--- src/rtl/traffic_light_controller_multi.sv ---
// Round-robin traffic light controller for NUM_DIR approaches with an internal
// countdown timer, pedestrian walk phase (with early green cut) and night flash mode.
module traffic_light_controller_multi #(
  parameter int NUM_DIR   = 2,
  parameter int TIMER_W   = 8,
  parameter int GREEN_T   = 20,
  parameter int MIN_GREEN = 5,
  parameter int YELLOW_T  = 4,
  parameter int ALLRED_T  = 2,
  parameter int WALK_T    = 10,
  parameter int FLASH_T   = 8,
  localparam int PW = (NUM_DIR > 2) ? $clog2(NUM_DIR) : 1
) (
  input  logic               clk,
  input  logic               rst,
  input  logic               ped_req,
  input  logic               flash_en,
  output logic [NUM_DIR-1:0] green,
  output logic [NUM_DIR-1:0] yellow,
  output logic [NUM_DIR-1:0] red,
  output logic               walk,
  output logic               ped_pending,
  output logic [PW-1:0]      phase_idx
);

  localparam longint TLIM = 64'd1 << TIMER_W;

  if (MIN_GREEN > GREEN_T || MIN_GREEN < 1 || GREEN_T < 1 || YELLOW_T < 1 ||
      ALLRED_T < 1 || WALK_T < 1 || FLASH_T < 1) begin : g_bad_duration
    $error("traffic_light_controller_multi: invalid duration parameters");
  end
  if (GREEN_T >= TLIM || YELLOW_T >= TLIM || ALLRED_T >= TLIM ||
      WALK_T >= TLIM || FLASH_T >= TLIM) begin : g_bad_width
    $error("traffic_light_controller_multi: duration does not fit TIMER_W");
  end
  if (NUM_DIR < 2 || NUM_DIR > 8) begin : g_bad_dirs
    $error("traffic_light_controller_multi: NUM_DIR must be 2..8");
  end

  localparam logic [TIMER_W-1:0] GREEN_LAST = TIMER_W'(GREEN_T - 1);
  localparam logic [TIMER_W-1:0] MIN_LAST   = TIMER_W'(MIN_GREEN - 1);
  localparam logic [TIMER_W-1:0] YELLOW_LD  = TIMER_W'(YELLOW_T - 1);
  localparam logic [TIMER_W-1:0] ALLRED_LD  = TIMER_W'(ALLRED_T - 1);
  localparam logic [TIMER_W-1:0] WALK_LD    = TIMER_W'(WALK_T - 1);
  localparam logic [TIMER_W-1:0] FLASH_LD   = TIMER_W'(FLASH_T - 1);
  localparam logic [PW-1:0]      LAST_PHASE = PW'(NUM_DIR - 1);

  typedef enum logic [2:0] {S_ALL_RED, S_GREEN, S_YELLOW, S_WALK, S_FLASH} state_t;

  state_t               state_reg, state_next;
  logic [TIMER_W-1:0]   timer_reg, timer_next;
  logic [TIMER_W-1:0]   elapsed_reg, elapsed_next;
  logic [PW-1:0]        phase_reg, phase_next;
  logic                 ped_pending_reg, ped_pending_next;
  logic                 from_walk_reg, from_walk_next;
  logic                 flash_on_reg, flash_on_next;
  logic                 timer_done;
  logic                 enter_walk;

  always_ff @(posedge clk) begin
    if (rst) begin
      state_reg       <= S_ALL_RED;
      timer_reg       <= ALLRED_LD;
      elapsed_reg     <= '0;
      phase_reg       <= '0;
      ped_pending_reg <= 1'b0;
      from_walk_reg   <= 1'b0;
      flash_on_reg    <= 1'b0;
    end else begin
      state_reg       <= state_next;
      timer_reg       <= timer_next;
      elapsed_reg     <= elapsed_next;
      phase_reg       <= phase_next;
      ped_pending_reg <= ped_pending_next;
      from_walk_reg   <= from_walk_next;
      flash_on_reg    <= flash_on_next;
    end
  end

  assign timer_done = (timer_reg == '0);

  always_comb begin
    state_next     = state_reg;
    timer_next     = timer_done ? timer_reg : timer_reg - TIMER_W'(1);
    elapsed_next   = elapsed_reg;
    phase_next     = phase_reg;
    from_walk_next = from_walk_reg;
    flash_on_next  = flash_on_reg;
    enter_walk     = 1'b0;
    case (state_reg)
      S_ALL_RED: begin
        if (timer_done) begin
          if (flash_en) begin
            state_next    = S_FLASH;
            timer_next    = FLASH_LD;
            flash_on_next = 1'b1;
          end else if (ped_pending_reg && !from_walk_reg) begin
            state_next = S_WALK;
            timer_next = WALK_LD;
            enter_walk = 1'b1;
          end else begin
            state_next   = S_GREEN;
            elapsed_next = '0;
          end
        end
      end
      S_GREEN: begin
        elapsed_next = elapsed_reg + TIMER_W'(1);
        if (elapsed_reg == GREEN_LAST || (ped_pending_reg && elapsed_reg >= MIN_LAST)) begin
          state_next = S_YELLOW;
          timer_next = YELLOW_LD;
        end
      end
      S_YELLOW: begin
        if (timer_done) begin
          state_next     = S_ALL_RED;
          timer_next     = ALLRED_LD;
          from_walk_next = 1'b0;
          phase_next     = (phase_reg == LAST_PHASE) ? '0 : phase_reg + PW'(1);
        end
      end
      S_WALK: begin
        if (timer_done) begin
          state_next     = S_ALL_RED;
          timer_next     = ALLRED_LD;
          from_walk_next = 1'b1;
        end
      end
      S_FLASH: begin
        // flash_en is only looked at on half-period boundaries
        if (timer_done) begin
          if (flash_en) begin
            timer_next    = FLASH_LD;
            flash_on_next = !flash_on_reg;
          end else begin
            state_next     = S_ALL_RED;
            timer_next     = ALLRED_LD;
            phase_next     = '0;
            from_walk_next = 1'b0;
          end
        end
      end
      default: begin
        state_next = S_ALL_RED;
        timer_next = ALLRED_LD;
      end
    endcase
  end

  // Clearing on walk entry wins over a same-cycle button press
  always_comb begin
    ped_pending_next = ped_pending_reg;
    if (enter_walk)
      ped_pending_next = 1'b0;
    else if (ped_req && state_reg != S_WALK)
      ped_pending_next = 1'b1;
  end

  for (genvar gi = 0; gi < NUM_DIR; gi++) begin : g_lamp
    assign green[gi]  = (state_reg == S_GREEN) && (phase_reg == PW'(gi));
    assign yellow[gi] = ((state_reg == S_YELLOW) && (phase_reg == PW'(gi))) ||
                        ((state_reg == S_FLASH) && flash_on_reg);
    assign red[gi]    = (state_reg != S_FLASH) && !green[gi] && !yellow[gi];
  end

  assign walk        = (state_reg == S_WALK);
  assign ped_pending = ped_pending_reg;
  assign phase_idx   = phase_reg;

endmodule

--- config.mk ---
export PLATFORM = ihp-sg13g2
export DESIGN_NAME = traffic_light_controller_multi
export DESIGN_NICKNAME = d
export VERILOG_FILES = /design/src/rtl/traffic_light_controller_multi.sv
export SDC_FILE = /design/constraint.sdc
export NUM_CORES = 1
export LEC_CHECK = 0
export ABC_AREA = 0
export CORE_MARGIN = 22
export CORE_UTILIZATION = 40
export DETAILED_ROUTE_END_ITERATION = 10
export DONT_BUFFER_PORTS = 1
export GPL_TIMING_DRIVEN = 0
export PLACE_DENSITY = 0.63
export SYNTH_ARGS = -nofsm -noshare
export SYNTH_HDL_FRONTEND = slang
export SYNTH_SLANG_ARGS = --single-unit
--- constraint.sdc ---
create_clock -name clk -period 1.5 [get_ports clk]
set_input_delay 0.225 -clock clk [delete_from_list [all_inputs] [get_ports clk]]
set_output_delay 0.225 -clock clk [all_outputs]
set_load 0.01 [all_outputs]
======== After elaboration in Yosys (flattened, before gate mapping) ========
Index checks and enable logic that the tools add are counted.
word-level totals
  output and inout bits ................... 9
  logic and storage cells ................. 102
  register bits after elaboration ......... 23
  input bits .............................. 4
cells by class
  reduce and logical (&&, ||, !) cells .... 34
  equality and inequality tests ........... 18
  order comparisons ....................... 1
  muxes and demuxes ....................... 38
  bitwise gates (word level) .............. 1
  add/sub/neg operators ................... 3
operators with widths
  kind                                                                                 count
  8-bit two-way mux                                                                    10
  8-bit one-hot mux with 4 select lines                                                1
  3-bit two-way mux                                                                    7
  2-bit != test, second input constant                                                 9
  8-bit one-hot mux with 2 select lines                                                1
  5-bit AND reduction                                                                  3
  1-bit two-way mux                                                                    14
  1-bit logical AND                                                                    12
  3-bit one-hot mux with 4 select lines                                                1
  8-bit by 1-bit adder with 8-bit output, second input constant                        1
  8-bit by 5-bit == test with 1-bit output, second input constant                      1
  8-bit by 3-bit greater-or-equal comparator with 1-bit output, second input constant  1
  8-bit logical NOT                                                                    1
  4-bit AND reduction                                                                  2
  8-bit by 1-bit subtractor with 8-bit output, second input constant                   1
  3-bit by 2-bit == test with 1-bit output, second input constant                      2
  1-bit logical NOT                                                                    6
  2-bit nonzero test                                                                   3
  2-bit by 1-bit != test with 1-bit output, second input constant                      2
  1-bit one-hot mux with 2 select lines                                                2
  2-bit OR reduction                                                                   2
  3-bit by 1-bit == test with 1-bit output, second input constant                      1
  3-bit == test, second input constant                                                 1
  3-bit logical NOT                                                                    1
  8 further kinds                                                                      10

======== Depth between registers and ports, before layout ========
Gate-level depths: netlist of the first run.
  depth after elaboration ................. 7
  depth in mapped cells ................... 6
  mapped depth without buffers ............ 5

======== Worst setup path after synthesis of the first run ========
No wires, ideal clock.
  kind .................................... register to register
  start point ............................. reg timer_reg[0]
  end point ............................... reg elapsed_reg[4]
  clock period less this slack ............ 1.162 ns
  library setup time ...................... 0.125 ns
  required time ........................... 1.375 ns
  data arrival time ....................... 1.037 ns
  cell stages (with the launch flop) ...... 6
  buffers on the path ..................... 0
  slack ................................... 0.338 ns
  cell sequence ........................... dfrbpq_1 -> nor4_2 -> nand4_1 -> a21o_2 -> or3_1 -> a21oi_1
on the way
  cells in the longest elaborated chain, start to end .. 3
RTL lines
  item                           line  text
  from (decl)                    51    logic [TIMER_W-1:0] timer_reg, timer_next;
  from (signal assigned)         71    timer_reg <= timer_next;
  8-bit logical NOT              80    assign timer_done = (timer_reg == '0);
  2-bit != test (no line)        -
  4-bit AND reduction (no line)  -
  to (signal assigned)           72    elapsed_reg <= elapsed_next;
  to (decl)                      52    logic [TIMER_W-1:0] elapsed_reg, elapsed_next;
Every way passes these cells.
A chain may end at the register's enable or synchronous reset.

======== Final worst setup path of the first run ========
  start point ............................. reg state_reg[1]
  end point ............................... out yellow[1]
on the way
  cells in the longest elaborated chain, start to end .. 3
  elaborated cells between the ends (all ways) .. 5
  classes of those cells .................. eq/ne (2); reduce/logical (3)
RTL lines
  item                                                                       line      text
  from (decl)                                                                50        state_t state_reg, state_next;
  from (signal assigned)                                                     70        state_reg <= state_next;
  3-bit by 2-bit == test with 1-bit output or 3-bit == test (tied branches)  161, 162
  1-bit logical AND, on equally long branches                                161, 162
  1-bit logical OR *                                                         161       assign yellow[gi] = ((state_reg == S_YELLOW) && (phase_reg == PW'(gi))) ||
  to (decl)                                                                  19        output logic [NUM_DIR-1:0] yellow,
Mark *: on every way between the ends. The rest lies on a longest branch, timed or not.

==> impl_metrics.tcl, run 1 <==
set metrics [dict create \
    ys_types 29 \
    drcViolationCount 0 \
    final_max_slew_viol_count 0 \
    clock_path_buffers 2 \
    ys_warn_count 1 \
    synth_cells 171 \
    drv_fanout 0 \
    total_power_w 0.00140 \
    n_tap_cell 0 \
    timing.final.ws_setup_ns 0.133 \
    synth_area_leader_cell "dfrbpq_1" \
    clkSinkCount 23 \
    dr.pass1.iters 4 \
    vias 1261 \
    worstMarginPinSlew_ns 0.320 \
    place_ws_ns 0.130 \
    crit_type "register to primary output" \
    postLayoutCoreUtil_pct 47.0 \
    htree_levels 2 \
    clock_latency_ns 0.19 \
    fin_crit_ns 1.37 \
    metal3_length_um 1850 \
    crit_arrival_ns 1.14 \
    grt_first_pass_wirelength_um 7600 \
    areaGrowthSynthToFinish_pct 11.8 \
    die-height_um 123 \
    numCtsBuffers 5 \
    outcome "finished, final reports clean" \
    synth.avg_cell_area_sq_um 14.7 \
    start_util_pct 42.1 \
    cts_tree "built" \
    max_freq_mhz 731 \
    ys_ff_latch 23 \
    min_path_type "primary input to register" \
    maxCapViolCount 0 \
    synth.top_cell.area_share_pct 44.7 \
    final_cell_mix "23 x dfrbpq_1, 23 x tiehi, 20 x nor2_1, 14 x a21oi_1, 14 x o21ai_1" \
    die_w_um 123 \
    fin_crit_sh_pct 91.1 \
    register_area_sq_um 1130 \
    power-per-cell-area_nw_per_um2 499 \
    routed_via_density 6.12 \
    ys_seq_area_share_pct 44.7 \
    nets 211 \
    fillers 371 \
    multi_input_area_sq_um 1290 \
    power_leakage_nw 205 \
    layout-drive-gt1-share_pct 6.80 \
    numPortBuffers 0 \
    grt_use_total_pct 4.24 \
    antennaDiodeCount 0 \
    clkTransAtPathRegs_ns 0.05 \
    grt-ovfl-total 0 \
    cts_root_buffer "buf_4" \
    antenna_found_initial 0 \
    syn-cell-area_sq_um 2520 \
    core_area_sq_um 5990 \
    grt_pass1_vias 1291 \
    wirelength_um 4450 \
    cp.required_ns 1.27 \
    synth_area_leaders "dfrbpq_1 45%, nor2_1 6.1%, a21oi_1 5.0%" \
    ant_nets 0 \
    wl_metal2_um 2460 \
    dp_hpwl_um 3460 \
    die_area_sq_um 15200 \
    grt_start_max_net_pins 9 \
    metal4_length_um 137 \
    path_max_fanout 8 \
    finClkSkew_ns 0.00465 \
    finalHoldViolCount 0 \
    rows 20 \
    ir_drop_mv 4.60 \
    boundaryPins 13 \
    critPathLaunchType "register" \
    wl_per_cell_um 21.6 \
    worstSetupEndpointType "primary output" \
    fin_cells 206 \
    gp_congestion 0.468 \
    finalSetupViolCount 0 \
    place_inst 198 \
    synth_flop_cell "dfrbpq_1" \
    tns_ns 0 \
    drt-initial-drc-count 72 \
    maxSlewHeadroom_pct 87.2 \
    rsz0062_at_grt "false" \
]
==> critical path, cell delays in order, from the launching register on <==
cell and delay, ns:
dfrbpq_1 0.20, buf_2 0.09, buf_1 0.16, inv_1 0.14, nor2_2 0.13, nand2_1 0.08
a21oi_1 0.15
==> path summary, 6_finish.rpt <==
path	depth (start not counted)	from	end	slack [ns]
worst min-delay path	2	flash_en	timer_reg[2]	0.14
worst min register to register	2	flash_on_reg	flash_on_reg	0.32
worst max register to register	7	state_reg[1]	timer_reg[4]	0.17
worst max-delay path	6	state_reg[1]	yellow[1]	0.13
==> power by group <==
| group | total (W) | switching [W] | internal (W) |
|---|---|---|---|
| sequential | 0.000922 | 0.0000326 | 0.000889 |
| combinational | 0.000223 | 0.000134 | 0.0000895 |
| clock | 0.000259 | 0.000134 | 0.000125 |
==> metrics by stage <==
step	hold slack, ns	instance area [sq um]
floorplan	0.283	2680
global placement	0.300	2680
detailed placement	0.303	2710
CTS	0.135	2790
global route	0.162	2820
finish	0.136	2820
==> what timing repair did <==
| item | in CTS | in global routing |
|---|---|---|
| setup buffers | 0 | 2 |
| setup endpoints to repair | 0 | 6 |
| resized for setup | 0 | 2 |
| hold buffers | 0 | 0 |
==> kinds of logic after synthesis <==
kind of cell | after synthesis | share of synthesized area, %
AND/OR/NAND/NOR | 81 | 29.4
AO/OA/AOI/OAI | 41 | 16.6
flip-flops | 23 | 44.7
buffers and inverters | 17 | 4.18
XOR/XNOR | 7 | 4.03
multiplexers | 1 | 0.721
other | 1 | 0.288
==> routing by layer <==
metal   share of wire, %  up-vias  GRT usage (%)
Metal3                42       32           6.41
Metal4               3.1        0              0
Metal2                55      565           11.1
Metal5                 0        -              0
Metal1                 -      664              -
==> synthesized netlist by cell type, types with 3 or more instances <==
cell,instances
dfrbpq_1,23
nor2_1,21
a21oi_1,14
o21ai_1,14
inv_1,12
nand3_1,11
nand2_1,9
and2_1,8
nor3_1,8
a21o_1,5
nand2b_1,5
nand4_1,5
a22oi_1,4
xnor2_1,4
a221oi_1,3
buf_1,3
or3_1,3
xor2_1,3
==> layout make-up <==
type | instances | share of cell area, %
multi-input combinational | 130 | 45.7
sequential | 23 | 40.0
tie | 23 | 5.93
clock buffer | 5 | 2.58
inverter | 12 | 2.32
timing repair buffer | 7 | 1.87
buffer | 5 | 1.42
clock inverter | 1 | 0.193
Note: power is estimated with default switching activity, not from simulation.
==> run 2, diff against run 1 <==
--- a/config.mk
+++ b/config.mk
@@ -6,12 +6,13 @@
 export NUM_CORES = 1
 export LEC_CHECK = 0
 export ABC_AREA = 0
-export CORE_MARGIN = 22
+export CELL_PAD_IN_SITES_DETAIL_PLACEMENT = 0
+export CELL_PAD_IN_SITES_GLOBAL_PLACEMENT = 1
 export CORE_UTILIZATION = 40
 export DETAILED_ROUTE_END_ITERATION = 10
 export DONT_BUFFER_PORTS = 1
 export GPL_TIMING_DRIVEN = 0
-export PLACE_DENSITY = 0.63
+export PLACE_DENSITY = 0.75
 export SYNTH_ARGS = -nofsm -noshare
 export SYNTH_HDL_FRONTEND = slang
 export SYNTH_SLANG_ARGS = --single-unit
==> impl_metrics.tcl, run 2 (synthesis gave the netlist of run 1 again) <==
set metrics [dict create \
    vias 1266 \
    areaGrowthSynthToFinish_pct 11.5 \
    max_stage_delay_ns 0.20 \
    worstMarginPinSlew_ns 0.312 \
    power-per-cell-area_nw_per_um2 498 \
    grt-ovfl-total 0 \
    finalSetupViolCount 0 \
    path_buf_inv 3 \
    rsz0062_at_grt "false" \
    fin_cells 205 \
    fin_crit_sh_pct 89.8 \
    crit_arrival_ns 1.12 \
    routed_via_density 6.18 \
    core_area_sq_um 5950 \
    finalHoldViolCount 0 \
    n_tap_cell 0 \
    htree_levels 2 \
    grt_first_pass_wirelength_um 7380 \
    ant_nets 0 \
    slowest_stage "dfrbpq_1" \
    fin_crit_ns 1.35 \
    path_max_fanout 8 \
    critPathLaunchType "register" \
    crit_type "register to primary output" \
    clkTransAtPathRegs_ns 0.05 \
    clock_latency_ns 0.19 \
    postLayoutCoreUtil_pct 47.2 \
    nets 210 \
    cp_cell_sequence "buf_2 > buf_1 > inv_1 > nor2_2 > nand2_1 > a21oi_1" \
    antenna_found_initial 0 \
    grt_start_max_net_pins 9 \
    antennaDiodeCount 0 \
    cp.required_ns 1.27 \
    cts_root_buffer "buf_4" \
    rows 20 \
    finClkSkew_ns 0.00639 \
    clock_path_buffers 2 \
    drcViolationCount 0 \
    numCtsBuffers 5 \
    wl_per_cell_um 21.3 \
    timing.final.ws_setup_ns 0.153 \
    dr.pass1.iters 4 \
    wirelength_um 4370 \
    worstSetupEndpointType "primary output" \
    drt-initial-drc-count 114 \
    tns_ns 0 \
    cts_tree "built" \
    gp_congestion 0.436 \
    crit_family "buffers and inverters" \
    die_w_um 114 \
    grt_pass1_vias 1269 \
    layout-drive-gt1-share_pct 6.83 \
    place_inst 198 \
    min_path_type "primary input to register" \
    final_cell_mix "23 x dfrbpq_1, 23 x tiehi, 20 x nor2_1, 14 x a21oi_1, 14 x o21ai_1" \
    start_util_pct 42.3 \
    outcome "finished, final reports clean" \
    drv_fanout 0 \
    boundaryPins 13 \
    die_area_sq_um 13100 \
    place_ws_ns 0.113 \
    power_leakage_nw 201 \
    final_max_slew_viol_count 0 \
    postCtsHoldBufs 0 \
    numPortBuffers 0 \
    maxCapViolCount 0 \
    ir_drop_mv 2.34 \
    dp_hpwl_um 3440 \
    grt_use_total_pct 5.05 \
    die-height_um 114 \
    maxSlewHeadroom_pct 87.5 \
    max_freq_mhz 743 \
    clkSinkCount 23 \
]
[run 2: worst paths after layout]
path | start | endpoint | slack [ns] | cells past startpoint
hold / removal | flash_en | timer_reg[2] | 0.15 | 2
setup / recovery | state_reg[1] | yellow[0] | 0.15 | 6
hold reg to reg | flash_on_reg | flash_on_reg | 0.32 | 2
setup reg to reg | state_reg[1] | timer_reg[4] | 0.16 | 7
[run 2: power by group]
group          switching (W)  internal, W
registers          0.0000316     0.000889
logic               0.000130    0.0000888
clock network       0.000133     0.000125
[run 2: cell type report]
| cell class | instances | area, sq um |
|---|---|---|
| sequential | 23 | 1130 |
| timing repair buffer | 6 | 45.4 |
| clock inverter | 1 | 5.44 |
| buffer | 5 | 39.9 |
| tie | 23 | 167 |
| clock buffer | 5 | 72.6 |
| inverter | 12 | 65.3 |
| multi-input combinational | 130 | 1290 |
| fill | 378 | 3140 |
[run 2: metal layers]
metal | GRT usage [%] | wire, um | share of wire (%)
Metal2 | 12.9 | 2390 | 55
Metal3 | 7.93 | 1840 | 42
Metal4 | 0 | 135 | 3.1
Metal5 | 0 | 0 | 0
[run 2: what timing repair did]
action	in CTS	in global routing
gates resized for setup	0	2
hold endpoints to repair	0	0
endpoints found under the setup margin	0	6
setup buffers	0	1
[run 2: per-stage QoR]
stage / power [W] / cell area (sq um) / hold slack (ns)
6_report: 0.00140 / 2810 / 0.154
5_1_grt: 0.00147 / 2810 / 0.158
4_1_cts: 0.00140 / 2790 / 0.153
3_5_place_dp: 0.00115 / 2710 / 0.307
3_3_place_gp: 0.00114 / 2680 / 0.298
2_1_floorplan: 0.00110 / 2680 / 0.283
